==> config.mk <==
export PLATFORM = asap7
export DESIGN_NAME = bcd_convert_seq
export DESIGN_NICKNAME = d
export VERILOG_FILES = /design/src/rtl/calc_pkg.sv /design/src/rtl/bcd_add3.sv /design/src/rtl/bcd_convert_seq.sv
export SDC_FILE = /design/constraint.sdc
export NUM_CORES = 1
export LEC_CHECK = 0
export ABC_CLOCK_PERIOD_IN_PS = 220
export BUFFER_PORTS_ARGS = -buffer_cell BUFx2_ASAP7_75t_R
export CORE_ASPECT_RATIO = 2
export CORE_MARGIN = 3
export CORE_UTILIZATION = 35
export CORNER = BC
export DETAILED_ROUTE_END_ITERATION = 7
export HOLD_SLACK_MARGIN = 6.0
export SLEW_MARGIN = 10
export SYNTH_ARGS = -nofsm -noshare
export SYNTH_HDL_FRONTEND = slang
export SYNTH_SLANG_ARGS = --single-unit
==> constraint.sdc <==
# times in ps, capacitances in fF
create_clock -name clk -period 220 [get_ports clk]
set_clock_uncertainty 10 [all_clocks]
set_input_delay 44 -clock clk [delete_from_list [all_inputs] [get_ports clk]]
set_output_delay 44 -clock clk [all_outputs]
set_load 2 [all_outputs]
==> src/rtl/calc_pkg.sv <==
// Shared types and constants for the calculator display path.
package calc_pkg;

    localparam int CALC_WIDTH  = 22;
    localparam int CALC_DIGITS = 6;

    localparam logic [3:0] BCD_BLANK = 4'hF;
    localparam logic [3:0] BCD_ERR   = 4'hE;

    typedef enum logic [1:0] {
        IDLE   = 2'd0,
        SHIFT  = 2'd1,
        FINISH = 2'd2
    } conv_state_t;

    // Digit count clamped into 1..CALC_DIGITS.
    function automatic logic [2:0] sanitize_len(input logic [2:0] len);
        if (len == 3'd0)
            return 3'd1;
        else if (len > 3'(CALC_DIGITS))
            return 3'(CALC_DIGITS);
        else
            return len;
    endfunction

endpackage

==> src/rtl/bcd_add3.sv <==
// Double-dabble digit correction: adds 3 to a BCD digit of 5 or more.
module bcd_add3 (
    input  logic [3:0] value,
    output logic [3:0] adjusted
);

    assign adjusted = (value >= 4'd5) ? value + 4'd3 : value;

endmodule

==> src/rtl/bcd_convert_seq.sv <==
// Sequential signed binary-to-BCD converter (shift-add-3) with start/busy/done handshake.
// Optional leading-zero blanking is enabled by defining BCD_BLANK_EN.
//
//   state  | meaning
//   IDLE   | waiting for start; outputs hold last result
//   SHIFT  | one add-3/shift step per cycle, 22 cycles
//   FINISH | format digits, latch sign/ovf, pulse done
module bcd_convert_seq
    import calc_pkg::*;
(
    input  logic                         clk,
    input  logic                         rst_n,
    input  logic                         start,
    input  logic [CALC_WIDTH-1:0]        binary_num,
    input  logic [2:0]                   length,
    output logic                         busy,
    output logic                         done,
    output logic [4*CALC_DIGITS-1:0]     digits,
    output logic                         sign,
    output logic                         ovf
);

    conv_state_t             state;
    logic [4:0]              cnt;
    logic [CALC_WIDTH-1:0]   mag;
    logic [27:0]             acc;
    logic [27:0]             acc_adj;
    logic                    sign_q;
    logic [2:0]              len_q;
    logic                    ovf_next;
    logic [4*CALC_DIGITS-1:0] digits_next;

    // Seventh digit exists only to detect magnitudes above 999999.
    for (genvar g = 0; g < 7; g++) begin : g_add3
        bcd_add3 u_add3 (
            .value    (acc[4*g +: 4]),
            .adjusted (acc_adj[4*g +: 4])
        );
    end

    assign ovf_next = (acc[27:24] != 4'd0);

    always_comb begin
        digits_next = '0;
        for (int i = 0; i < CALC_DIGITS; i++) begin
            if (ovf_next) begin
                digits_next[4*i +: 4] = BCD_ERR;
            end else begin
                digits_next[4*i +: 4] = acc[4*i +: 4];
`ifdef BCD_BLANK_EN
                if (i != 0 && 3'(i) >= len_q)
                    digits_next[4*i +: 4] = BCD_BLANK;
`endif
            end
        end
    end

`ifndef BCD_BLANK_EN
    logic unused_len;
    assign unused_len = ^len_q;
`endif

    always_ff @(posedge clk or negedge rst_n) begin
        if (!rst_n) begin
            state  <= IDLE;
            cnt    <= '0;
            mag    <= '0;
            acc    <= '0;
            sign_q <= 1'b0;
            len_q  <= 3'd1;
            busy   <= 1'b0;
            done   <= 1'b0;
            digits <= '0;
            sign   <= 1'b0;
            ovf    <= 1'b0;
        end else begin
            done <= 1'b0;
            case (state)
                IDLE: begin
                    if (start) begin
                        sign_q <= binary_num[CALC_WIDTH-1];
                        // Negating -2^21 wraps to 2^21, which is the correct unsigned magnitude.
                        mag    <= binary_num[CALC_WIDTH-1] ? (~binary_num + 1'b1) : binary_num;
                        len_q  <= sanitize_len(length);
                        acc    <= '0;
                        cnt    <= 5'(CALC_WIDTH);
                        busy   <= 1'b1;
                        state  <= SHIFT;
                    end
                end
                SHIFT: begin
                    acc <= {acc_adj[26:0], mag[CALC_WIDTH-1]};
                    mag <= {mag[CALC_WIDTH-2:0], 1'b0};
                    cnt <= cnt - 5'd1;
                    if (cnt == 5'd1)
                        state <= FINISH;
                end
                FINISH: begin
                    ovf    <= ovf_next;
                    digits <= digits_next;
                    sign   <= sign_q;
                    done   <= 1'b1;
                    busy   <= 1'b0;
                    state  <= IDLE;
                end
                default: begin
                    busy  <= 1'b0;
                    state <= IDLE;
                end
            endcase
        end
    end

endmodule
# Word-level counts from Yosys, hierarchy flattened
# Index checks and enable logic that the tools add are counted.
# Widths: inputs -> output; s select.
[op_classes] addsub=9 order_cmp=7 eq_ne=5 mux=26 bitwise=2 reduce_logical=7
[op_table] cell="$pmux 28 s2" n=1
[op_table] cell="$mux 4" n=12
[op_table] cell="$mux 22" n=2
[op_table] cell="$pmux 22 s2" n=1
[op_table] cell="$ge 4x3->1 const B" n=7
[op_table] cell="$mux 28" n=1
[op_table] cell="$add 4x2->4 const B" n=6
[op_table] cell="$add 22x1->22 const B" n=1
[op_table] cell="$not 22->22" n=1
[op_table] cell="$pmux 5 s2" n=1
[op_table] cell="$reduce_and 2->1" n=4
[op_table] cell="$eq 5x1->1 const B" n=1
[op_table] cell="$mux 5" n=1
[op_table] cell="$sub 5x1->5 const B" n=1
[op_table] cell="$mux 2" n=2
[op_table] cell="$ne 2x2->1 const B" n=2
[op_table] cell="$pmux 2 s2" n=1
[op_table] cell="$reduce_bool 4->1" n=1
[op_table] cell="$add 3x2->3 const B" n=1
[op_table] cell="$mux 3" n=1
[op_table] cell="$eq 2x1->1 const B" n=1
[op_table] cell="$eq 2x2->1 const B" n=1
[op_table] cell="$logic_not 2->1" n=1
[op_table] cell="$mux 1" n=2
[op_table] cell="other kinds (3)" n=3
[totals] ff_bits=86 in_bits=28 out_inout_bits=28 wordCells=66

# Depth between registers and ports, before layout
# Gate-level depths: netlist (run 1).
[logic_depth] word_depth=5 ltp_mapped=8 depth_no_buf=5

# By module
# Synthesis (run 1) repeated with hierarchy kept, for this count alone.
[unflattened] hier_cells=466 area_unflattened_um2=70.640
[by_module_without_submodules] mod="bcd_convert_seq" n_inst=1 cells_per_inst=375 area_each_um2=61.659 seq_area_each_um2=32.601
[by_module_without_submodules] mod="bcd_add3" n_inst=7 cells_per_inst=13 area_each_um2=1.283 seq_area_each_um2=0.000

# Least setup slack after synthesis (run 1)
# Ideal clock, no wire load.
[synth_path] path_type="register to register" from="register state[0]" to="register cnt[4]" arrival_time_ps=178.5 t_required_ps=195.4 slack_ps=16.8 stages_incl_launch_ff=7 path_buffers=1 path_cell_list="DFFASRHQNx1 > INVx1 > OA21x2 > BUFx3 > AND5x1 > XNOR2x2 > OR2x2"
[synth_between] elab_chain_cells=3
[synth_lines] item="from (decl)" line="bcd_convert_seq.sv:23" source="conv_state_t state;"
[synth_lines] item="from (signal assigned)" line="bcd_convert_seq.sv:65" source="state <= IDLE;"
[synth_lines] item="from (signal assigned)" line="bcd_convert_seq.sv:88" source="state <= SHIFT;"
[synth_lines] item="from (signal assigned)" line="bcd_convert_seq.sv:96" source="state <= FINISH;"
[synth_lines] item="$eq 2x1->1 or $logic_not 2->1 (tied branches)" line="bcd_convert_seq.sv:78" source="case (state)"
[synth_lines] item="$reduce_bool 2->1 (no source line) or $ne 2x2->1 (tied branches)"
[synth_lines] item="$reduce_and 2->1 (no source line)"
[synth_lines] item="to (signal assigned)" line="bcd_convert_seq.sv:86" source="cnt <= 5'(CALC_WIDTH);"
[synth_lines] item="to (signal assigned)" line="bcd_convert_seq.sv:94" source="cnt <= cnt - 5'd1;"
[synth_lines] item="to (decl)" line="bcd_convert_seq.sv:24" source="logic [4:0] cnt;"
# Parallel ways exist; a longest one is shown, timed or not.
# A chain may end at the register's enable or synchronous reset.

# Worst setup path after layout (run 1)
[layout_path] from="register state[1]" to="register digits[17]"
[layout_between] elab_chain_cells=1
[layout_lines] item="$eq 2x2->1" line="bcd_convert_seq.sv:78"
[layout_lines] item="to (signal assigned)" line="bcd_convert_seq.sv:100" source="digits <= digits_next;"
[layout_lines] item="to (decl)" line="bcd_convert_seq.sv:18" source="output logic [4*CALC_DIGITS-1:0] digits,"
# Every way passes these cells.

==> summary by stage, run 1 <==
Power
Summing internal, switching and leakage power gives 2.623 mW. The leakage power of the design is 36.88 nW. IR analysis of the VDD net gives a maximum drop of 7048 µV. The total power density per cell area is 31760 mW/mm².

Worst hold path
The path class of the tightest hold or removal check is in2async.

Yosys
The synthesized netlist contains 35 unique library cells. Of the total synthesized cell area, the portion taken by XOR and XNOR cells is 0.06551. The mapped netlist covers 69.88 µm². Of the total synthesized cell area, the portion taken by full adders, half adders and majority gates is 0. After synthesis, the largest family of logic cells by area is compound AO/OA/AOI/OAI gates. In this run, synthesis produced a sequential element count of 86. The area fraction in compound gates after synthesis is 0.2677. The fraction of the yosys area taken by sequential cells is 0.4665. For this run, the number of Yosys warnings is 1. The most common flop cell mapped by yosys is DFFASRHQNx1_ASAP7_75t_R. Counting flops with an async set or reset pin after synthesis yields a share of 1.000. Of the total synthesized cell area, the portion taken by AND, OR, NAND and NOR gates is 0.1206. After technology mapping, the gate count stands at 450. A synthesized cell averages 0.1553 µm².

Floorplanning
The core footprint is 195.8 µm². The die boundary height is 25.98 µm. The number of rows created at floorplan is 73.

Measured along the x axis, the die boundary spans 15.99 µm. The number of placed I/O pins is 56. The die covers 415.5 µm². For this configuration, the core starts out at a cell density of 0.3568.

STA
Dividing the final minimum period by the clock period gives 0.9061. Setup repair after global routing left no endpoint under its margin. The timing-limited maximum frequency is 5.017 GHz.

The final-report hold violation count was 0. The total negative slack for setup checks is 0 ps. The max-slew violation count came to 0. For the finished layout, the period the worst path requires is 199.3 ps. The transition time at the pin with the least slew margin is 107.2 ps. The worst relative slew slack is 0.6650. Setup violations remaining at the end of the flow were counted as 0.

Global routing
The wire length of the first global-routing pass is 2.271 mm. Entering global routing, the biggest net connects 60 pins. The total track usage is 0.04126. For this run the aggregate overflow at the end of global routing stands at 0. The number of global-route vias before repair is 4406.

Worst setup path
The required arrival time at the worst endpoint is 245 ps. The largest driver fanout on the critical path is 18. The critical path is of the reg2reg type. The length in cells of the worst reg-to-reg path is 5. STA puts the critical path data arrival time at 225 ps. STA classifies the critical path startpoint as a register.

The endpoint type of the worst setup path is a register.

Route
After detailed routing, the M3 layer carries 766 µm of wire. The number of DRC markers in iteration 0 is 76. The first detailed-routing pass ran for 3 iterations. After detailed routing, the number of vias per cell comes to 6.361. The detail route stage leaves a number of antenna-violating nets equal to 0. The number of DRC violations after detailed routing is 0. The routed length on M2 is 507 µm. The total length of routed M4 wires is 140 µm.

After detailed routing, the average wire length per cell comes to 1.971 µm. The final routed wirelength across all metal layers is 1.443 mm. The count of vias placed by the detailed router is 4656.

Clock network
At the later pin of the worst-skew pair, clock insertion delay measures 50 ps. The H-tree generated during clock tree synthesis spans 3 levels. The number of CTS-inserted buffers is 9. After clock tree synthesis, the setup repair step added 0 buffers. The count of clock tree sinks is 86.

The clock passes through at most 2 buffers. The library cell used as clock root buffer is BUFx4_ASAP7_75t_R. The clock-pin slew reported for the worst setup and hold paths after clock tree synthesis is 23 ps. The TritonCTS clock tree is built.

Cells and area
The final net count is 609. The library cells used most frequently in the layout, excluding fill and tap cells, are DFFASRHQNx1_ASAP7_75t_R, TIEHIx1_ASAP7_75t_R, BUFx2_ASAP7_75t_R. The number of antenna repair diodes is 0. The number of standard cells in the layout, taps in and fillers out is 732. The signed area change from the synthesized netlist to the final layout is 18.19%. The share of cells above drive strength 1 is 0.2901.

Place
Detailed placement finished with a half-perimeter wire length of 1.078 mm. Routability-driven placement finished with a final weighted congestion of 0.5654. Including well taps, the total number of placed cells is 708.

In this run the tool buffered the top-level ports with 52 buffer cells.

Outcome
The run finished with clean final reports.

Job
The max capacitance violation total is 0.
==> what timing repair did <==
action | in CTS | in global routing
hold buffers | 8 | 0
resized for setup | 0 | 0
hold endpoints to repair | 32 | 0
==> registers in the layout, indices dropped and copies added (netlist names) <==
register,cells
mag,22
acc,28
sign_q,1
ovf,1
sign,1
cnt,5
busy,1
digits,24
state,2
done,1
==> synthesized netlist by cell type (2+ instances only) <==
cell type | n | area, µm²
BUFx6f_ASAP7_75t_R | 2 | 0.2916
OAI22x1_ASAP7_75t_R | 22 | 3.208
OA211x2_ASAP7_75t_R | 7 | 0.8165
OR3x1_ASAP7_75t_R | 18 | 1.575
OAI21x1_ASAP7_75t_R | 14 | 1.633
XNOR2x1_ASAP7_75t_R | 6 | 1.050
AOI22x1_ASAP7_75t_R | 21 | 3.062
AOI21x1_ASAP7_75t_R | 2 | 0.2333
OA31x2_ASAP7_75t_R | 2 | 0.4374
XOR2x2_ASAP7_75t_R | 3 | 0.4811
OR2x2_ASAP7_75t_R | 7 | 0.6124
NOR2x1_ASAP7_75t_R | 9 | 0.7873
AND5x1_ASAP7_75t_R | 3 | 0.3499
XNOR2x2_ASAP7_75t_R | 19 | 3.047
OR5x1_ASAP7_75t_R | 2 | 0.2333
AND2x2_ASAP7_75t_R | 9 | 0.7873
INVx1_ASAP7_75t_R | 49 | 2.143
DFFASRHQNx1_ASAP7_75t_R | 86 | 32.60
OR4x1_ASAP7_75t_R | 3 | 0.3062
AO221x1_ASAP7_75t_R | 5 | 0.7290
BUFx3_ASAP7_75t_R | 3 | 0.2624
OA21x2_ASAP7_75t_R | 26 | 2.654
AO21x1_ASAP7_75t_R | 30 | 2.624
NAND2x1_ASAP7_75t_R | 20 | 1.750
AOI221x1_ASAP7_75t_R | 11 | 2.245
BUFx2_ASAP7_75t_R | 37 | 2.697
AO32x1_ASAP7_75t_R | 8 | 0.9331
AND3x1_ASAP7_75t_R | 19 | 1.662
==> logic make-up after synthesis <==
family	Yosys count
simple gates	93
xor+xnor	28
compound gates	149
buf+inv	93
flops	86
other cells	1
==> per-stage QoR <==
stage / setup WS (ps) / cell area, µm² / hold WS (ps) / utilization
global placement: 6.858 / 80.00 / 27.37 / 0.4085
global route: 12.60 / 82.60 / 6.455 / 0.4218
CTS: 21.43 / 82.60 / 8.883 / 0.4218
finish: 20.66 / 82.60 / 6.635 / 0.4218
detailed placement: 4.779 / 80.00 / 27.76 / 0.4085
floorplan: 16.84 / 73.60 / 17.10 / -
==> routing by layer <==
| layer | up-vias | track usage | part of all wire |
|---|---|---|---|
| M1 | 1740 | - | - |
| M2 | 2715 | 0.07807 | 0.35 |
| M3 | 172 | 0.08972 | 0.53 |
| M4 | 29 | 0.01983 | 0.097 |
| M5 | 0 | 0.01175 | 0.020 |
| M6 | 0 | 0 | 0 |
| M7 | - | 0 | 0 |
==> power by group <==
group / internal [mW] / switching [mW]
Clock: 0.166 / 0.222
Sequential: 0.820 / 0.299
Combinational: 0.586 / 0.530
Total: 1.57 / 1.05
==> path summary, 6_finish.rpt <==
| check | from | end | slack (ps) |
|---|---|---|---|
| min | rst_n | digits[4]$_DFFE_PN0P_ | 7 |
| max reg2reg | state[1]$_DFFE_PN0P_ | digits[17]$_DFFE_PN0P_ | 21 |
| max in group asynchronous | rst_n | acc[17]$_DFFE_PN0P_ | 156 |
| min reg2reg | mag[12]$_DFFE_PN0P_ | mag[12]$_DFFE_PN0P_ | 28 |
| max | state[1]$_DFFE_PN0P_ | digits[17]$_DFFE_PN0P_ | 21 |
| min in group clk | binary_num[0] | mag[0]$_DFFE_PN0P_ | 9 |
==> final cells by class <==
type / instances / area [µm²]
clock inverter: 5 / 0.6853
tie: 86 / 3.762
sequential: 86 / 32.60
inverter: 51 / 2.274
tap: 146 / 4.257
fill: 957 / 113.2
timing repair buffer: 77 / 5.978
multi-input combinational: 270 / 31.71
clock buffer: 11 / 1.327
==> worst max-delay path, cell delays in order (launching register included) <==
cell,delay [ps]
DFFASRHQNx1_ASAP7_75t_R,64
INVx3_ASAP7_75t_R,14
NAND2x2_ASAP7_75t_R,11
INVx2_ASAP7_75t_R,14
AND2x2_ASAP7_75t_R,46
AOI22x1_ASAP7_75t_R,19
Power figures use the tool's default switching activity.
==> inputs of run 2 (changes only) <==
--- a/config.mk
+++ b/config.mk
@@ -5,6 +5,7 @@
 export SDC_FILE = /design/constraint.sdc
 export NUM_CORES = 1
 export LEC_CHECK = 0
+export ABC_AREA = 1
 export ABC_CLOCK_PERIOD_IN_PS = 220
 export BUFFER_PORTS_ARGS = -buffer_cell BUFx2_ASAP7_75t_R
 export CORE_ASPECT_RATIO = 2
==> run 2 against run 1 <==
Flip-flop and latch count stayed put. Worst hold slack improved by 1.8 ps. Combinational power up 30%. Non-clock buffer count is 3 higher. Register-to-register slack worse by 9 ps. Sequential power is 7% lower. First-iteration DRC count increased by 9.2%. Die area grew 3.1%. Final cell count grew 14%. Setup slack worse by 8.7 ps. Area after synthesis increased by 4.4%. Design area increased by 5.1%.
==> summary by stage, run 2 <==
STA
The total negative slack for setup checks came to 0 ps (unchanged). The final critical path time including I/O delays and setup is 208.1 ps (+8.750 ps). Setup repair after global routing left no endpoint under its margin.

The total setup violations reported at the end of the flow is 0 (unchanged). The worst relative slew slack is 0.6709 (+0.005905). The max-slew violation count was 0 (unchanged). The timing-limited maximum frequency is 4.806 GHz (-4.2%). The final cycle utilization of the critical path is 0.9459 (+0.03977). The final-report hold violation count is 0 (unchanged). The transition time at the pin with the least slew margin came to 105.3 ps (-1.890 ps). The final critical-path setup slack was 11.91 ps (-8.750 ps).

Yosys
The count of yosys warnings during synthesis was 1 (unchanged). The synthesized cell area is 72.94 µm² (+4.4%). The post-synthesis xor/xnor area fraction was 0.03118 (-0.03433). The post-synthesis instance total came to 529 (+18%). The main combinational cell family by area after synthesis is compound AO/OA/AOI/OAI gates. The fraction of the yosys area taken by sequential cells was 0.4469 (-0.01958). The cell type with the highest aggregate area in the netlist is DFFASRHQNx1_ASAP7_75t_R. In the post-synthesis netlist, the biggest area contributors are DFFASRHQNx1_ASAP7_75t_R, AO21x1_ASAP7_75t_R, INVx1_ASAP7_75t_R, OAI21x1_ASAP7_75t_R, NAND2x1_ASAP7_75t_R. The most common flop cell mapped by yosys is DFFASRHQNx1_ASAP7_75t_R. The cell with the most instances after synthesis is INVx1_ASAP7_75t_R.

The area fraction in compound gates after synthesis is 0.2646 (-0.003041). The async set-reset flop share out of synthesis is 1.000 (unchanged). The per-instance average area after synthesis came to 0.1379 µm² (-11%). The adder-cell share of the synthesized area is 0 (unchanged).

The area fraction of the dominant cell type after synthesis was 0.4469 (-0.01958). The simple-gate portion of the synthesized area was 0.1657 (+0.04511). The post-synthesis register bit count is 86 (unchanged). The distinct cell type count of the synthesized netlist is 34 (-2.9%). The commonest cells after synthesis are INVx1_ASAP7_75t_R, DFFASRHQNx1_ASAP7_75t_R, AO21x1_ASAP7_75t_R.

Outcome
The flow ran to the end, and the final reports show no timing, DRC or antenna violations.

Worst setup path
The cell with the most instances on the worst path is INVx2_ASAP7_75t_R. The worst setup path is captured at a register. The worst setup path is launched from a register.

The largest incremental delay on the critical path is 52 ps (-12 ps). The arrival time of the worst setup path was 233 ps (+8 ps). The largest driver fanout on the critical path is 23 (+5). The slowest stage cell on the critical path is DFFASRHQNx1_ASAP7_75t_R. The critical path class is reg2reg. Walking the worst path, the cells encountered are INVx2 -> OAI21x1 -> INVx2 -> AND4x1 -> OR3x1. The required arrival time at the worst endpoint is 245 ps (about the same). The length in cells of the worst reg-to-reg path is 5 (unchanged).

Cells and area
The final net count was 708 (+16%). The number of flip-flops in the largest register came to 28 (unchanged). The number of antenna repair diodes is 0 (unchanged). The signed area change from the synthesized netlist to the final layout is 19.01%. In the final layout, the registers with the most flip-flops are acc x28, digits x24, mag x22. The utilization after layout is 0.4280 (+0.006222).

The share of cells above drive strength 1 was 0.2438 (-0.04631). Leaving out fill and tap cells, the most frequent cell in the layout is INVx1_ASAP7_75t_R. The largest register by flop count is acc. In the layout the commonest cells are INVx1_ASAP7_75t_R, DFFASRHQNx1_ASAP7_75t_R, TIEHIx1_ASAP7_75t_R.

Power
The combinational share of power is 0.507 (+0.081). The overall power after layout was 2.870 mW (+9.4%). The proportion of power drawn by the clock network is 0.131 (-0.017). The cell internal power dissipation is 1.730 mW (+10%). The net switching component of the power is 1.140 mW (+8.4%). The leakage power of the design is 40.62 nW (+10%). The maximum resistive drop on vdd came to 8360 µV (+19%). The total power density per cell area came to 33060 mW/mm² (+4.1%). The proportion of power drawn by flip-flops and latches came to 0.362 (-0.065).

The switching share of total power is 0.3971 (-0.003718).

Floorplanning
The die boundary height is 26.42 µm (+1.7%). The area of the die is 428.2 µm² (+3.1%). The core footprint came to 202.8 µm² (+3.6%). The number of placed I/O pins is 56 (unchanged). The number of rows created at floorplan is 74 (+1.4%). The effective utilization at floorplan is 0.3596 (+0.002785). The horizontal die dimension is 16.21 µm (+1.4%).

Clock network
The library cell used as clock root buffer is BUFx4_ASAP7_75t_R. The count of clock tree sinks is 86 (unchanged). The level count of the clock H-tree is 3 (unchanged). The clock-pin slew reported for the worst setup and hold paths after clock tree synthesis was 21 ps (-2 ps).

The worst-case clock buffer depth is 2 (unchanged). The number of CTS-inserted buffers was 9 (unchanged). TritonCTS built the clock tree. The latest clock arrival within the worst-skew pair is 49 ps (about the same).

Place
The HPWL after detailed placement was 1.171 mm (+8.7%). The number of port buffers is 52 (unchanged). The placer's final routability congestion estimate is 0.5298 (-6.3%).

The placement-stage worst setup slack is 11.39 ps (+6.614 ps).

Global routing
The largest net degree at the start of global routing is 56 (-6.7%). The number of global-route vias before repair is 4875 (+11%). The total grt overflow came to 0 (unchanged). The total track usage is 0.04353 (+0.002270). The wire length of the first global-routing pass was 2.469 mm (+8.7%).

Route
The number of DRC markers in iteration 0 came to 83 (+9.2%). The number of DRC violations after detailed routing is 0 (unchanged). The count of vias placed by the detailed router came to 4944 (+6.2%). The detail-routed via count per cell is 5.935 (-6.7%). The final routed wirelength across all metal layers came to 1.500 mm (+4.0%).

The detail-routed net length per standard cell is 1.801 µm (-8.7%). The count of nets left with antenna violations after detail routing is 0 (unchanged). The number of search-and-repair iterations in the first detailed-routing pass is 4 (+1).

Job
The max capacitance violation total is 0 (unchanged).

Worst hold path
The worst min-delay path class is in2reg. The number of instances on the worst hold path is 4.
==> run 2: cell types whose count changed in the layout (fill, tap and decap cells not counted), moves of 10 or more <==
cell / previous run / this run
AOI221x1_ASAP7_75t_R: 11 / 0
INVx1_ASAP7_75t_R: 49 / 92
AO32x1_ASAP7_75t_R: 8 / 21
OAI21x1_ASAP7_75t_R: 14 / 28
AOI21x1_ASAP7_75t_R: 2 / 12
AO22x1_ASAP7_75t_R: 1 / 17
NOR2x1_ASAP7_75t_R: 9 / 35
AND3x1_ASAP7_75t_R: 19 / 7
XNOR2x2_ASAP7_75t_R: 19 / 0
NAND2x1_ASAP7_75t_R: 20 / 36
AOI22x1_ASAP7_75t_R: 21 / 2
OAI22x1_ASAP7_75t_R: 22 / 8
AO21x1_ASAP7_75t_R: 30 / 64
==> run 2: logic make-up after synthesis <==
group | after synthesis
AO/OA/AOI/OAI | 180
XOR/XNOR | 14
buffers and inverters | 122
flip-flops | 86
other | 1
AND/OR/NAND/NOR | 126
==> run 2: final timing paths <==
path | slack (ps) | start | endpoint
min in group asynchronous | 19 | rst_n | digits[5]$_DFFE_PN0P_
max in group asynchronous | 109 | rst_n | acc[15]$_DFFE_PN0P_
hold reg to reg | 30 | mag[8]$_DFFE_PN0P_ | mag[8]$_DFFE_PN0P_
hold / removal | 8 | binary_num[14] | mag[14]$_DFFE_PN0P_
setup / recovery | 12 | state[0]$_DFFE_PN0P_ | cnt[4]$_DFFE_PN0P_
setup reg to reg | 12 | state[0]$_DFFE_PN0P_ | cnt[4]$_DFFE_PN0P_
==> run 2: cell type report <==
type                       count  area [µm²]
tie                           86       3.762
clock inverter                 4      0.3499
clock buffer                  12       1.400
fill                        1062       116.0
inverter                      97       4.316
multi-input combinational    320       33.67
sequential                    86       32.60
timing repair buffer          80       6.401
tap                          148       4.316
==> run 2: critical path, delay by kind of cell, from the launching register on <==
family,cells,cell delay [ps]
buffers and inverters,2,63
DFF,1,52
and+or+nand+nor,2,45
AOI/OAI and AO/OA,1,16
==> run 2: metrics by stage <==
| stage | instance area (µm²) | hold slack, ps | cells |
|---|---|---|---|
| after floorplan | 76.66 | 17.10 | 614 |
| after global placement | 84.23 | 29.30 | 806 |
| after detailed placement | 84.23 | 28.88 | 806 |
| after CTS | 86.49 | 6.083 | 829 |
| after global routing | 86.81 | 6.019 | 833 |
| final | 86.81 | 8.456 | 833 |
==> run 2: routing by layer <==
layer	routed length, µm	global-route usage
M2	510	0.08396
M3	810	0.09577
M4	131	0.01411
M5	47	0.01597
M6	0	0
M7	0	0
==> run 2: power groups by stage <==
| stage | clock (mW) | combinational [mW] | sequential, mW |
|---|---|---|---|
| global route | 0.400 | 1.54 | 1.05 |
| global placement | 0 | 1.42 | 1.06 |
| finish | 0.376 | 1.46 | 1.04 |
| floorplan | 0 | 1.25 | 1.04 |
| detailed placement | 0 | 1.45 | 1.06 |
| CTS | 0.384 | 1.46 | 1.04 |
==> run 2: timing repair <==
action                                  CTS  global route
resized for setup                         0             0
endpoints found under the hold margin    31             3
setup buffers                             0             2
hold buffers                              7             2
endpoints found under the setup margin    0             3
